$ cat config.mk
export PLATFORM = ihp-sg13g2
export DESIGN_NAME = array_mul
export DESIGN_NICKNAME = d
export VERILOG_FILES = /design/src/rtl/array_mul.sv
export SDC_FILE = /design/constraint.sdc
export NUM_CORES = 1
export LEC_CHECK = 0
export ABC_AREA = 1
export BUFFER_PORTS_ARGS = -buffer_cell sg13g2_buf_2
export CAP_MARGIN = 15
export CORE_MARGIN = 22
export CORE_UTILIZATION = 51
export DETAILED_ROUTE_END_ITERATION = 8
export GPL_TIMING_DRIVEN = 0
export PLACE_DENSITY = 0.84
export SYNTH_ARGS = -nofsm -noshare
export SYNTH_HDL_FRONTEND = slang
export SYNTH_SLANG_ARGS = --single-unit
$ cat constraint.sdc
create_clock -name clk -period 1.5 [get_ports clk]
set_input_delay 0.075 -clock clk [delete_from_list [all_inputs] [get_ports clk]]
set_output_delay 0.075 -clock clk [all_outputs]
set_load 0.01 [all_outputs]
$ cat src/rtl/array_mul.sv
// Sequential unsigned N x N array multiplier.
// Operands are captured while en is low. While en is high, one shifted
// partial-product row is added into the 2N-bit accumulator per clock, so
// the full product appears N run edges after en rises. The accumulator is
// driven straight onto p, which lets intermediate partial sums be observed.
module array_mul #(
  parameter int N = 4
) (
  input  logic           clk,
  input  logic           rst,
  input  logic           en,
  input  logic [N-1:0]   a,
  input  logic [N-1:0]   b,
  output logic [2*N-1:0] p,
  output logic           done
);

  // Row counter only has to reach N-1; N >= 2 keeps this width at least 1.
  localparam int RW = (N > 1) ? $clog2(N) : 1;
  localparam logic [RW-1:0] LAST_ROW = RW'(N - 1);

  logic [N-1:0]   a_q,    a_d;
  logic [N-1:0]   b_q,    b_d;
  logic [2*N-1:0] p_q,    p_d;
  logic [RW-1:0]  row_q,  row_d;
  logic           done_q, done_d;
  logic [2*N-1:0] row_term_s;

  // Next-state selection: load operands, add one row, or hold the result.
  always_comb begin
    a_d    = a_q;
    b_d    = b_q;
    p_d    = p_q;
    row_d  = row_q;
    done_d = done_q;

    // Current row: multiplicand gated by one multiplier bit, moved to its
    // binary weight. Zero-extended first so the shift never loses bits.
    row_term_s = {{N{1'b0}}, a_q & {N{b_q[row_q]}}} << row_q;

    if (!en) begin
      // Load / restart: also serves as the abort path mid-multiply.
      a_d    = a;
      b_d    = b;
      p_d    = {(2*N){1'b0}};
      row_d  = {RW{1'b0}};
      done_d = 1'b0;
    end else if (!done_q) begin
      // Run: the 2N-bit accumulator cannot overflow for N-bit operands.
      p_d   = p_q + row_term_s;
      row_d = row_q + RW'(1);
      if (row_q == LAST_ROW) begin
        done_d = 1'b1;
      end else begin
        done_d = 1'b0;
      end
    end else begin
      // Hold: the finished product stays put until en drops.
      p_d    = p_q;
      row_d  = row_q;
      done_d = 1'b1;
    end
  end

  // State registers with synchronous reset taking priority over en.
  always_ff @(posedge clk) begin
    if (rst) begin
      a_q    <= {N{1'b0}};
      b_q    <= {N{1'b0}};
      p_q    <= {(2*N){1'b0}};
      row_q  <= {RW{1'b0}};
      done_q <= 1'b0;
    end else begin
      a_q    <= a_d;
      b_q    <= b_d;
      p_q    <= p_d;
      row_q  <= row_d;
      done_q <= done_d;
    end
  end

  assign p    = p_q;
  assign done = done_q;

endmodule

$ cat ihp-sg13g2_excerpts/config.mk
# Excerpt of ihp-sg13g2/config.mk
# The design's config.mk overrides what is set with ?=.
export DONT_USE_CELLS += \
sg13g2_lgcp_1 \
sg13g2_sighold \
sg13g2_slgcp_1 \
sg13g2_dfrbp_2
export IO_PLACER_V ?= Metal2
export IO_PLACER_H ?= Metal3
export MIN_ROUTING_LAYER    ?= Metal2
export MAX_ROUTING_LAYER    ?= Metal5
$ cat ihp-sg13g2_excerpts/tech.lef
# Excerpt of ihp-sg13g2/lef/sg13g2_tech.lef
LAYER Metal2
  TYPE ROUTING ;
  DIRECTION VERTICAL ;
  PITCH 0.48 ;
  WIDTH 0.20 ;
END Metal2
LAYER Metal3
  TYPE ROUTING ;
  DIRECTION HORIZONTAL ;
  PITCH 0.42 ;
  WIDTH 0.20 ;
END Metal3
LAYER Metal4
  TYPE ROUTING ;
  DIRECTION VERTICAL ;
  PITCH 0.48 ;
  WIDTH 0.20 ;
END Metal4
LAYER Metal5
  TYPE ROUTING ;
  DIRECTION HORIZONTAL ;
  PITCH 0.42 ;
  WIDTH 0.20 ;
END Metal5
# Excerpt of ihp-sg13g2/lef/sg13g2_stdcell.lef
SITE CoreSite
  CLASS CORE ;
  SIZE 0.48 BY 3.78 ;
END CoreSite
$ cat ihp-sg13g2_excerpts/setRC.tcl
# Excerpt of ihp-sg13g2/setRC.tcl
# kohm/um and pF/um, for estimates until the routed wires are extracted.
set_layer_rc -layer Metal2 -resistance 2.53519E-03 -capacitance 1.69121E-04
set_layer_rc -layer Metal3 -resistance 1.54329E-03 -capacitance 1.82832E-04
set_layer_rc -layer Metal4 -resistance 6.31424E-04 -capacitance 1.66454E-04
set_layer_rc -layer Metal5 -resistance 6.84051E-04 -capacitance 8.57431E-05
set_wire_rc -signal -resistance 2.07259E-03 -capacitance 1.73072E-04
set_wire_rc -clock -resistance 2.48603E-03 -capacitance 1.44812E-04
$ cat ihp-sg13g2_excerpts/cells.lib
/* An excerpt, not the whole library; the values are those that the flow read. It holds, for a
   selection of cell families, the type with the most instances after synthesis of the first run. It
   also covers part of the worst setup path after layout of the first run. Some of that path's arcs
   have their delay table, in full. Everything else is left out. */
/* ihp-sg13g2/lib/sg13g2_stdcell_typ_1p20V_25C.lib */
library (sg13g2_stdcell_typ_1p20V_25C) {
  delay_model : table_lookup;
  capacitive_load_unit (1,pf);
  leakage_power_unit : "1pW";
  time_unit : "1ns";
  voltage_unit : "1V";
  nom_temperature : 25;
  nom_voltage : 1.2;
  operating_conditions (sg13g2_stdcell_typ_1p20V_25C) {
    process : 1;
    temperature : 25;
    voltage : 1.2;
  }
  lu_table_template (TIMING_DELAY_7x7ds1) {
    variable_1 : input_net_transition;
    variable_2 : total_output_net_capacitance;
  }
  cell (sg13g2_a21oi_1) {
    area : 9.072;
    cell_leakage_power : 114.477;
    pin (Y) {
      direction : "output";
      function : "!((A1*A2)+B1)";
      max_capacitance : 0.3;
    }
    pin (A1) {
      direction : "input";
      capacitance : 0.00301392;
      rise_capacitance : 0.00298592;
      fall_capacitance : 0.00304192;
    }
    pin (A2) {
      direction : "input";
      capacitance : 0.00304949;
      rise_capacitance : 0.00309582;
      fall_capacitance : 0.00300316;
    }
    pin (B1) {
      direction : "input";
      capacitance : 0.00287829;
      rise_capacitance : 0.0029488;
      fall_capacitance : 0.00280779;
    }
  }
  cell (sg13g2_a21oi_2) {
    area : 14.5152;
    pin (Y) {
      direction : "output";
      function : "!((A1*A2)+B1)";
      max_capacitance : 0.6;
      timing () {
        related_pin : "A1";
        timing_sense : negative_unate;
        timing_type : combinational;
        cell_rise (TIMING_DELAY_7x7ds1) {
          index_1 ("0.0186, 0.0966, 0.174, 0.3294, 0.6408, 1.263, 2.5074");
          index_2 ("0.001, 0.0468, 0.078, 0.1296, 0.216, 0.36, 0.6");
          values ( \
            "0.0426892, 0.17852, 0.269002, 0.418546, 0.668609, 1.08553, 1.78121", \
            "0.0672979, 0.210893, 0.301835, 0.45173, 0.702437, 1.11971, 1.81559", \
            "0.0802396, 0.238021, 0.330107, 0.480263, 0.7311, 1.14825, 1.84389", \
            "0.0951889, 0.285704, 0.384, 0.537452, 0.789222, 1.20678, 1.90207", \
            "0.110399, 0.361723, 0.476112, 0.64425, 0.905577, 1.32634, 2.02224", \
            "0.124845, 0.46811, 0.612654, 0.813549, 1.10723, 1.55231, 2.25791", \
            "0.1438, 0.608124, 0.804323, 1.06648, 1.4228, 1.93615, 2.69882" \
          );
        }
      }
    }
    pin (A1) {
      direction : "input";
      capacitance : 0.00581304;
      rise_capacitance : 0.00575811;
      fall_capacitance : 0.00586796;
    }
    pin (A2) {
      direction : "input";
      capacitance : 0.00608028;
      rise_capacitance : 0.00617136;
      fall_capacitance : 0.0059892;
    }
    pin (B1) {
      direction : "input";
      capacitance : 0.00564011;
      rise_capacitance : 0.00578165;
      fall_capacitance : 0.00549856;
    }
  }
  cell (sg13g2_dfrbpq_1) {
    area : 48.9888;
    cell_leakage_power : 510.516;
    pin (Q) {
      direction : "output";
      function : "IQ";
      max_capacitance : 0.3;
    }
    pin (CLK) {
      direction : "input";
      capacitance : 0.00276968;
      rise_capacitance : 0.00296935;
      fall_capacitance : 0.00253673;
    }
    pin (D) {
      direction : "input";
      capacitance : 0.00141962;
      rise_capacitance : 0.00140953;
      fall_capacitance : 0.00142972;
    }
    pin (RESET_B) {
      direction : "input";
      capacitance : 0.00508666;
      rise_capacitance : 0.00509659;
      fall_capacitance : 0.00507838;
    }
    ff (IQ,IQN) {
      clear : "RESET_B'";
      clocked_on : "CLK";
      next_state : "D";
    }
  }
  cell (sg13g2_inv_1) {
    area : 5.4432;
    cell_leakage_power : 63.0032;
    pin (Y) {
      direction : "output";
      function : "!(A)";
      max_capacitance : 0.3;
    }
    pin (A) {
      direction : "input";
      capacitance : 0.00286745;
      rise_capacitance : 0.0029192;
      fall_capacitance : 0.00281571;
    }
  }
  cell (sg13g2_inv_8) {
    area : 18.144;
    pin (Y) {
      direction : "output";
      function : "!(A)";
      max_capacitance : 2.4;
      timing () {
        related_pin : "A";
        timing_sense : negative_unate;
        timing_type : combinational;
        cell_fall (TIMING_DELAY_7x7ds1) {
          index_1 ("0.0186, 0.0966, 0.174, 0.3294, 0.6408, 1.263, 2.5074");
          index_2 ("0.001, 0.1872, 0.312, 0.5184, 0.864, 1.44, 2.4");
          values ( \
            "0.0159371, 0.0723144, 0.107146, 0.164706, 0.26106, 0.421597, 0.689141", \
            "0.0310848, 0.117886, 0.155919, 0.214725, 0.311194, 0.471667, 0.73927", \
            "0.0387197, 0.151832, 0.196554, 0.260868, 0.359994, 0.520693, 0.788143", \
            "0.0482215, 0.202612, 0.260273, 0.338249, 0.449549, 0.617043, 0.885419", \
            "0.0610033, 0.277622, 0.355669, 0.458757, 0.597622, 0.791836, 1.07819", \
            "0.0778976, 0.381385, 0.493128, 0.634615, 0.822966, 1.07065, 1.41234", \
            "0.0993741, 0.516814, 0.678424, 0.88408, 1.14375, 1.48657, 1.93235" \
          );
        }
      }
    }
    pin (A) {
      direction : "input";
      capacitance : 0.0224507;
      rise_capacitance : 0.0228521;
      fall_capacitance : 0.0220493;
    }
  }
  cell (sg13g2_nand2_2) {
    area : 10.8864;
    pin (Y) {
      direction : "output";
      function : "!(A*B)";
      max_capacitance : 0.6;
      timing () {
        related_pin : "B";
        timing_sense : negative_unate;
        timing_type : combinational;
        cell_fall (TIMING_DELAY_7x7ds1) {
          index_1 ("0.0186, 0.0966, 0.174, 0.3294, 0.6408, 1.263, 2.5074");
          index_2 ("0.001, 0.0468, 0.078, 0.1296, 0.216, 0.36, 0.6");
          values ( \
            "0.0335398, 0.133185, 0.199677, 0.309473, 0.493418, 0.799786, 1.31017", \
            "0.0573555, 0.170153, 0.237361, 0.347459, 0.53152, 0.838136, 1.34871", \
            "0.0707263, 0.201703, 0.271956, 0.383336, 0.567648, 0.874229, 1.38559", \
            "0.0874377, 0.253501, 0.332187, 0.450887, 0.638709, 0.946017, 1.45676", \
            "0.109149, 0.33448, 0.431088, 0.567201, 0.771483, 1.08904, 1.60204", \
            "0.141235, 0.454795, 0.580609, 0.752435, 0.993675, 1.34648, 1.8855", \
            "0.190172, 0.620193, 0.797667, 1.02807, 1.33693, 1.76615, 2.37824" \
          );
        }
      }
    }
    pin (A) {
      direction : "input";
      capacitance : 0.00559162;
      rise_capacitance : 0.00568422;
      fall_capacitance : 0.00549903;
    }
    pin (B) {
      direction : "input";
      capacitance : 0.00571313;
      rise_capacitance : 0.00595231;
      fall_capacitance : 0.00547395;
    }
  }
  cell (sg13g2_o21ai_1) {
    area : 9.072;
    cell_leakage_power : 126.64;
    pin (Y) {
      direction : "output";
      function : "!((A1+A2)*B1)";
      max_capacitance : 0.3;
    }
    pin (A1) {
      direction : "input";
      capacitance : 0.00337155;
      rise_capacitance : 0.00346418;
      fall_capacitance : 0.00327892;
    }
    pin (A2) {
      direction : "input";
      capacitance : 0.0033406;
      rise_capacitance : 0.00352754;
      fall_capacitance : 0.00315366;
    }
    pin (B1) {
      direction : "input";
      capacitance : 0.00320963;
      rise_capacitance : 0.00329962;
      fall_capacitance : 0.00311964;
    }
  }
}
## Use of the excerpt's cells after synthesis of the first run

Cells by type:

| cell type | count | area of all instances (µm²) |
|---|---|---|
| a21oi_1 | 21 | 190.5 |
| dfrbpq_1 | 19 | 930.8 |
| o21ai_1 | 18 | 163.3 |
| inv_1 | 14 | 76.2 |
| nand2_2 | 12 | 130.6 |
| inv_8 | 1 | 18.1 |
| types not in the excerpt (16) | 58 | 593.3 |
| total | 143 | 2102.9 |

## Slew, load and delay along the final worst setup path of the first run

Extracted parasitics: loads include the wires, and delays are computed at the effective capacitance, not at the whole load.

| launch | value |
|---|---|
| path type | flip-flop to flip-flop |
| clock arrival at the launching flip-flop | 0.1954 ns |

Arc by arc:

| cell type | pins | edges | input wire delay (ns) | slew at the input (ns) | output load (pF) | cell delay (ns) | output arrival (ns) |
|---|---|---|---|---|---|---|---|
| dfrbpq_2 | CLK -> Q | rise -> rise | 0.0000 | 0.0586 | 0.0214 | 0.2185 | 0.4139 |
| buf_16 | A -> X | rise -> rise | 0.0003 | 0.0555 | 0.0449 | 0.0825 | 0.4968 |
| inv_8 | A -> Y | rise -> fall | 0.0001 | 0.0262 | 0.0099 | 0.0202 | 0.5171 |
| nand2_2 | A -> Y | fall -> rise | 0.0001 | 0.0116 | 0.0038 | 0.0228 | 0.5400 |
| nand3_1 | B -> Y | rise -> fall | 0.0000 | 0.0256 | 0.0072 | 0.0933 | 0.6333 |
| nand2_2 | B -> Y | fall -> rise | 0.0001 | 0.0817 | 0.0263 | 0.0887 | 0.7221 |
| nand3_1 | B -> Y | rise -> fall | 0.0005 | 0.0739 | 0.0129 | 0.1465 | 0.8690 |
| nand2_2 | A -> Y | fall -> rise | 0.0002 | 0.1406 | 0.0122 | 0.0694 | 0.9387 |
| a21oi_2 | A2 -> Y | rise -> fall | 0.0001 | 0.0544 | 0.0069 | 0.0667 | 1.0055 |
| o21ai_1 | A1 -> Y | fall -> rise | 0.0000 | 0.0461 | 0.0089 | 0.1329 | 1.1385 |
| nand2_1 | B -> Y | rise -> fall | 0.0001 | 0.1217 | 0.0082 | 0.0999 | 1.2385 |
| nand2_2 | A -> Y | fall -> rise | 0.0001 | 0.0719 | 0.0106 | 0.0503 | 1.2889 |
| nand2_2 | B -> Y | rise -> fall | 0.0002 | 0.0473 | 0.0098 | 0.0623 | 1.3514 |
| nand2_2 | A -> Y | fall -> rise | 0.0001 | 0.0560 | 0.0107 | 0.0458 | 1.3974 |
| nand2_2 | A -> Y | rise -> fall | 0.0001 | 0.0425 | 0.0066 | 0.0473 | 1.4448 |
| nand2_2 | A -> Y | fall -> rise | 0.0000 | 0.0451 | 0.0100 | 0.0413 | 1.4861 |
| nand2_2 | A -> Y | rise -> fall | 0.0001 | 0.0388 | 0.0069 | 0.0468 | 1.5330 |
| nand2_2 | A -> Y | fall -> rise | 0.0001 | 0.0446 | 0.0096 | 0.0405 | 1.5735 |
| nand2_2 | A -> Y | rise -> fall | 0.0001 | 0.0469 | 0.0070 | 0.0496 | 1.6232 |
| nand2_2 | A -> Y | fall -> rise | 0.0001 | 0.0453 | 0.0083 | 0.0387 | 1.6620 |
| nand3_1 | A -> Y | rise -> fall | 0.0001 | 0.0376 | 0.0074 | 0.0900 | 1.7520 |
| a21oi_2 | A1 -> Y | fall -> rise | 0.0001 | 0.0846 | 0.0039 | 0.0725 | 1.8246 |

| at the end point | value |
|---|---|
| data arrival time | 1.8246 ns |
| data required time | 1.5697 ns |
| path slack | -0.2549 ns |

==> load_flow_metrics.sql, run 1 <==
INSERT INTO impl_metrics (metric_group, metric, value, unit) VALUES
('logic_synthesis', 'synth_largest_type_area_fraction', '44.3', '%'),
('logic_synthesis', 'synthDistinctLibCells', '22', ''),
('global_routing', 'number_of_antenna_violations_at_the_first_check_in_global_routing', '0', ''),
('timing', 'finalHoldViolations', '0', ''),
('floorplan', 'dieHeight', '108', 'um'),
('drt', 'wl_metal2', '2.35', 'mm'),
('timing', 'layout_worst_path_cycle_share', '117', '%'),
('floorplan', 'core_area', '3860', 'um^2'),
('drt', 'route.detailed.wl_per_inst', '19.4', 'um'),
('setup_path', 'cp_launch_type', 'flop', ''),
('timing', 'maxSlewViolCount', '0', ''),
('timing', 'setup_repair_after_global_routing_missed_its_margin', 'true', ''),
('setup_path', 'worst-path-max-fanout', '6', ''),
('logic_synthesis', 'synth_top_flop_cell', 'sg13g2_dfrbpq_1', ''),
('min_path', 'worstHoldPathType', 'primary input to flop', ''),
('power', 'irDropWorstVdd', '3500', 'uV'),
('logic_synthesis', 'mux_cell_area_share_after_synthesis', '0', '%'),
('finish', 'final.fill_count', '204', ''),
('floorplan', 'die_w', '108', 'um'),
('logic_synthesis', 'synth_top_cell_by_area', 'sg13g2_dfrbpq_1', ''),
('setup_path', 'critical_path.cell_chain', 'buf_16 > inv_8 > nand2_2 > nand3_1 > nand2_2 > nand3_1 > nand2_2 > a21oi_2 > o21ai_1 > nand2_1 > nand2_2 > nand2_2 > nand2_2 > nand2_2 > nand2_2 > nand2_2 > nand2_2 > nand2_2 > nand2_2 > nand3_1 > a21oi_2', ''),
('status', 'violations', 'negative setup slack', ''),
('clocking', 'cts-buffers-inserted', '5', ''),
('timing', 'worst-slew-pin-transition', '408', 'ps'),
('floorplan', 'rows', '16', ''),
('timing', 'relSlewSlack', '83.7', '%'),
('placed_design', 'port-buffer-count', '18', ''),
('timing', 'skew', '5.71', 'ps'),
('setup_path', 'max_stage_delay_cell_worst_path', 'sg13g2_dfrbpq_2', ''),
('setup_path', 'max_stage_delay', '220', 'ps'),
('power', 'p_per_area', '377', 'nW/um^2'),
('clocking', 'cts-hold-fix-buffers', '0', ''),
('logic_synthesis', 'synth_compound_area_share', '17.3', '%'),
('drt', 'first_iter_violations', '95', ''),
('timing', 'report.final.setup_viol', '4', ''),
('finish', 'final_nets', '227', ''),
('drt', 'metal3_length', '1.53', 'mm'),
('logic_synthesis', 'post-synth-top-count-cell', 'sg13g2_a21oi_1', ''),
('status', 'result_of_the_run', 'finished, violations left', ''),
('global_routing', 'grt-ovfl-total', '0', ''),
('setup_path', 'endpoint_kind', 'flop', ''),
('timing', 'timing.final.ws_setup', '-255', 'ps'),
('clocking', 'htree_num_levels', '2', ''),
('floorplan', 'die-area', '11700', 'um^2'),
('drt', 'metal4_length', '308', 'um'),
('logic_synthesis', 'yosys_register_bits', '19', ''),
('drt', 'ant_nets_after_route', '0', ''),
('logic_synthesis', 'post_synth_instance_area', '2100', 'um^2'),
('finish', 'final_layout_size_suffix_gt1_share', '22.6', '%'),
('setup_path', 'cp_common_cell', 'sg13g2_nand2_2', ''),
('global_routing', 'grt_util_all_layers', '5.53', '%'),
('drt', 'finalWirelength', '4.20', 'mm'),
('logic_synthesis', 'xor_xnor_portion_of_the_synthesized_cell_area', '6.90', '%'),
('setup_path', 'criticalPathCategory', 'flop to flop', ''),
('logic_synthesis', 'combinational_family_with_the_most_area_after_synthesis', 'simple AND/OR/NAND/NOR gates', ''),
('drt', 'vias_per_cell', '5.41', ''),
('floorplan', 'tapCellCount', '0', ''),
('finish', 'post-route-cell-area', '2710', 'um^2'),
('floorplan', 'initial_utilization', '54.5', '%'),
('clocking', 'cts.sinks', '19', ''),
('global_routing', 'first_global_vias', '1182', ''),
('placed_design', 'gp_congestion', '0.517', ''),
('drt', 'total_vias_in_the_final_route', '1173', ''),
('logic_synthesis', 'synth_top_cells_by_count', 'sg13g2_a21oi_1 (21), sg13g2_dfrbpq_1 (19), sg13g2_o21ai_1 (18), sg13g2_inv_1 (14), sg13g2_nand3_1 (13)', ''),
('floorplan', 'ioPinCount', '20', ''),
('drt', 'firstDrtPassIters', '4', ''),
('clocking', 'clk_pin_slew', '60', 'ps'),
('logic_synthesis', 'register_area_share_after_synthesis', '44.3', '%'),
('timing', 'fanout_violations', '0', ''),
('logic_synthesis', 'synth_cells', '143', ''),
('placed_design', 'dp.final_hpwl', '3.09', 'mm');
-- report_power, final --
group          total (mW)  internal [mW]  switching, mW
registers           0.714          0.705        0.00935
clock network       0.195         0.0831          0.112
logic               0.110         0.0462         0.0634
-- layer usage --
metal	up-vias	track usage (%)	part of all wire [%]
Metal2	492	15.6	56
Metal1	619	-	-
Metal3	59	7.19	36
Metal5	-	0	0.29
Metal4	3	0.482	7.3
-- kinds of logic (layout without fill, tap and decap cells) --
| group | count (synthesis) | count (layout) |
|---|---|---|
| AO/OA/AOI/OAI | 40 | 40 |
| XOR/XNOR | 10 | 10 |
| buffers and inverters | 21 | 77 |
| flip-flops | 19 | 19 |
| other | 1 | 19 |
| AND/OR/NAND/NOR | 52 | 52 |
-- final timing paths --
path                  from  endpoint  slack [ps]  cells past startpoint
hold / removal        b[3]    b_q[3]          70                      3
setup / recovery  row_q[0]      p[7]        -250                     21
hold reg to reg     a_q[3]    a_q[3]         300                      2
setup reg to reg  row_q[0]      p[7]        -250                     21
-- worst max-delay path: cells and delay by family (launching register included) --
kind | cells | cell delay (ps)
buffers and inverters | 2 | 100
AOI/OAI and AO/OA | 3 | 270
and+or+nand+nor | 16 | 1040
DFF | 1 | 220
-- flip-flops by register name, indices dropped and copies added (netlist names) --
| name | cells |
|---|---|
| p | 8 |
| a_q | 4 |
| b_q | 4 |
| row_q | 2 |
| done | 1 |
-- metrics by stage --
step	hold WS [ps]	utilization, %	cells	total power, mW	worst slack (ps)
after floorplan	206	-	161	0.792	-72.5
after global placement	274	62.1	179	0.812	-189
after detailed placement	277	63.1	184	0.821	-548
after CTS	60.6	71.3	224	1.02	-217
after global routing	58.9	70.1	217	1.06	-423
final	65.2	70.1	217	1.02	-255
-- cell type report --
type | count | area (um^2) | area share (%)
clock inverters | 1 | 5.44 | 0.201
clock buffers | 7 | 59.9 | 2.21
inverters | 16 | 102 | 3.76
tie cells | 19 | 138 | 5.10
repair buffers | 49 | 430 | 15.9
plain buffers | 4 | 29.0 | 1.07
flip-flops and latches | 19 | 934 | 34.5
multi-input cells | 102 | 1010 | 37.2
-- placed cells by master, fill, tap and decap left out, types with 2 or more instances in the layout --
cell             netlist  routed
sg13g2_a21oi_1        21      19
sg13g2_a21oi_2         0       2
sg13g2_buf_1           4      34
sg13g2_buf_2           0      25
sg13g2_dfrbpq_1       19      17
sg13g2_dfrbpq_2        0       2
sg13g2_inv_1          14      15
sg13g2_nand2_1        12      10
sg13g2_nand2_2        12      14
sg13g2_nand2b_1        4       4
sg13g2_nand3_1        13      13
sg13g2_nor2_1          2       2
sg13g2_nor2_2          2       2
sg13g2_nor2b_1         2       2
sg13g2_nor3_1          3       3
sg13g2_o21ai_1        18      18
sg13g2_tiehi           1      19
sg13g2_xnor2_1         9       9
-- repair_timing --
item | in CTS | in global routing
endpoints found under the setup margin | 6 | 7
hold endpoints to repair | 0 | 0
pin swaps | 10 | 11
resized for setup | 9 | 2
setup buffers | 45 | 8
Power figures use the tool's default switching activity.
==> run 2, diff against run 1 <==
--- a/config.mk
+++ b/config.mk
@@ -8,11 +8,10 @@
 export ABC_AREA = 1
 export BUFFER_PORTS_ARGS = -buffer_cell sg13g2_buf_2
 export CAP_MARGIN = 15
-export CORE_MARGIN = 22
 export CORE_UTILIZATION = 51
 export DETAILED_ROUTE_END_ITERATION = 8
 export GPL_TIMING_DRIVEN = 0
-export PLACE_DENSITY = 0.84
+export PLACE_DENSITY = 0.78
 export SYNTH_ARGS = -nofsm -noshare
 export SYNTH_HDL_FRONTEND = slang
 export SYNTH_SLANG_ARGS = --single-unit
==> load_flow_metrics.sql, run 2 (synthesis gave the netlist of run 1 again) <==
INSERT INTO impl_metrics (metric_group, metric, value, unit) VALUES
('drt', 'post-route-drc-count', '0', ''),
('drt', 'vias_per_cell', '5.22', ''),
('timing', 'layout_worst_path_cycle_share', '117', '%'),
('power', 'seq_power_share', '70.2', '%'),
('drt', 'route.detailed.wl_per_inst', '18.7', 'um'),
('setup_path', 'endpoint_kind', 'flop', ''),
('status', 'result_of_the_run', 'finished, violations left', ''),
('global_routing', 'grt_util_all_layers', '6.15', '%'),
('timing', 'setup_repair_after_global_routing_missed_its_margin', 'true', ''),
('drt', 'total_vias_in_the_final_route', '1092', ''),
('timing', 'final.min_clock_period', '1750', 'ps'),
('finish', 'post-route-cell-area', '2640', 'um^2'),
('clocking', 'htree_num_levels', '2', ''),
('clocking', 'max-clock-path-buffers', '2', ''),
('global_routing', 'grt-ovfl-total', '0', ''),
('clocking', 'cts-buffers-inserted', '5', ''),
('floorplan', 'die_w', '99.2', 'um'),
('global_routing', 'first_global_vias', '1086', ''),
('timing', 'report.final.setup_viol', '5', ''),
('power', 'power', '1.02', 'mW'),
('finish', 'final.fill_count', '200', ''),
('floorplan', 'dieHeight', '99.2', 'um'),
('power', 'p_per_area', '385', 'nW/um^2'),
('clocking', 'clock_tree.root_cell', 'sg13g2_buf_2', ''),
('timing', 'fanout_violations', '0', ''),
('timing', 'hold_slack', '70.8', 'ps'),
('power', 'internal_power', '0.832', 'mW'),
('power', 'power.clock.fraction', '19.5', '%'),
('power', 'power_frac_comb', '10.4', '%'),
('setup_path', 'worst_ep_arrival_time', '1820', 'ps'),
('setup_path', 'worst-path-max-fanout', '7', ''),
('setup_path', 'cp_launch_type', 'flop', ''),
('placed_design', 'dpl_cell_area', '2430', 'um^2'),
('timing', 'timing.final.ws_setup', '-249', 'ps'),
('timing', 'maxSlewViolCount', '0', ''),
('global_routing', 'grt_start_max_net_pins', '9', ''),
('run', 'timing.max_cap.violations', '0', ''),
('finish', 'most-common-layout-cells', 'sg13g2_buf_1 (26), sg13g2_buf_2 (25), sg13g2_a21oi_1 (20)', ''),
('finish', 'final_layout_size_suffix_gt1_share', '23.0', '%'),
('power', 'sw_frac_of_total', '18.1', '%'),
('clocking', 'cts_tree', 'done', ''),
('clocking', 'cts.sinks', '19', ''),
('timing', 'relSlewSlack', '83.6', '%'),
('finish', 'final-instance-count-excl-fill', '209', ''),
('finish', 'flow.area_growth_from_synthesis', '25.7', '%'),
('timing', 'worst-slew-pin-transition', '412', 'ps'),
('drt', 'first_iter_violations', '90', ''),
('timing', 'fmax', '0.572', 'GHz'),
('floorplan', 'tapCellCount', '0', ''),
('placed_design', 'gp_congestion', '0.510', ''),
('min_path', 'worstHoldPathType', 'primary input to flop', ''),
('finish', 'mostFrequentLayoutCell', 'sg13g2_buf_1', ''),
('power', 'switchingPower', '0.185', 'mW'),
('placed_design', 'port-buffer-count', '18', ''),
('global_routing', 'grt_first_pass_wirelength', '6.39', 'mm'),
('global_routing', 'number_of_antenna_violations_at_the_first_check_in_global_routing', '0', ''),
('finish', 'antenna-diode-count', '0', ''),
('timing', 'finalHoldViolations', '0', ''),
('floorplan', 'die-area', '9840', 'um^2'),
('drt', 'finalWirelength', '3.91', 'mm'),
('setup_path', 'criticalPathCategory', 'flop to flop', ''),
('floorplan', 'rows', '16', ''),
('finish', 'final_nets', '219', ''),
('drt', 'firstDrtPassIters', '4', ''),
('finish', 'largest_register_ff_count', '8', ''),
('clocking', 'clkLatencyLatePin', '200', 'ps'),
('floorplan', 'initial_utilization', '54.5', '%'),
('floorplan', 'ioPinCount', '20', ''),
('power', 'irDropWorstVdd', '5980', 'uV'),
('timing', 'skew', '8.34', 'ps'),
('drt', 'ant_nets_after_route', '0', ''),
('clocking', 'clk_pin_slew', '60', 'ps'),
('floorplan', 'core_area', '3860', 'um^2'),
('status', 'violations', 'negative setup slack', ''),
('placed_design', 'dp.final_hpwl', '2.80', 'mm'),
('placed_design', 'place.detailed.instances', '184', ''),
('setup_path', 'cp.required', '1570', 'ps'),
('power', 'power.static_leakage', '88.6', 'nW');
[run 2: cell types whose count changed in the layout (fill, tap and decap cells not counted), sizes merged]
cell | before | now
buf | 60 | 52
[run 2: path summary, 6_finish.rpt]
kind / endpoint / start / slack (ps) / depth (start not counted)
worst max register to register: p[7] / row_q[0] / -250 / 21
worst min register to register: a_q[3] / a_q[3] / 310 / 2
worst max-delay path: p[7] / row_q[0] / -250 / 21
worst min-delay path: a_q[1] / a[1] / 70 / 3
[run 2: timing repair]
item,CTS,global route
endpoints found under the hold margin,0,0
setup buffers,38,7
setup endpoints to repair,6,6
hold buffers,0,0
pin swaps,8,11
gates resized for setup,6,4
[run 2: area by class of cell]
cell class	instances	area, um^2	area share [%]
multi-input cells	102	1010	38.0
flip-flops and latches	19	933	35.3
repair buffers	41	372	14.1
tie cells	19	138	5.22
inverters	16	102	3.84
clock buffers	7	59.9	2.26
plain buffers	4	29.0	1.10
clock inverters	1	5.44	0.206
[run 2: per-layer routing]
metal	up-vias	global-route usage, %	wire length (um)
Metal4	0	0.203	176
Metal1	598	-	-
Metal5	-	0	0
Metal3	29	8.51	1490
Metal2	465	17.0	2240
[run 2: stage by stage]
step                util [%]  setup TNS, ps  worst slack, ps
floorplan                  -          -85.5            -72.5
global placement        62.1           -344             -198
detailed placement      63.1          -1990             -560
CTS                     68.3           -610             -183
global route            68.5          -1500             -405
finish                  68.5           -666             -249
[run 2: power by group through the flow]
stage                     sequential [mW]  combinational, mW  clock, mW
after floorplan                     0.724             0.0678          0
after global placement              0.724             0.0879          0
after detailed placement            0.725             0.0939          0
after CTS                           0.713             0.0987      0.205
after global routing                0.713              0.120      0.229
final                               0.714              0.106      0.198
[run 2: worst max-delay path: stages, from the launching register on]
cell and delay, ps:
sg13g2_dfrbpq_2 220, sg13g2_buf_16 80, sg13g2_inv_8 20, sg13g2_nand2_2 20, sg13g2_nand3_1 100, sg13g2_nand2_2 90
sg13g2_nand3_1 130, sg13g2_nor2_2 100, sg13g2_nand2_2 70, sg13g2_o21ai_1 110, sg13g2_nand2_1 90, sg13g2_nand2_2 60
sg13g2_nand2_2 50, sg13g2_nand2_2 40, sg13g2_nand2_2 50, sg13g2_nand2_2 40, sg13g2_nand2_2 50, sg13g2_nand2_2 40
sg13g2_nand2_2 50, sg13g2_nand2_2 40, sg13g2_nand3_1 100, sg13g2_a21oi_2 80
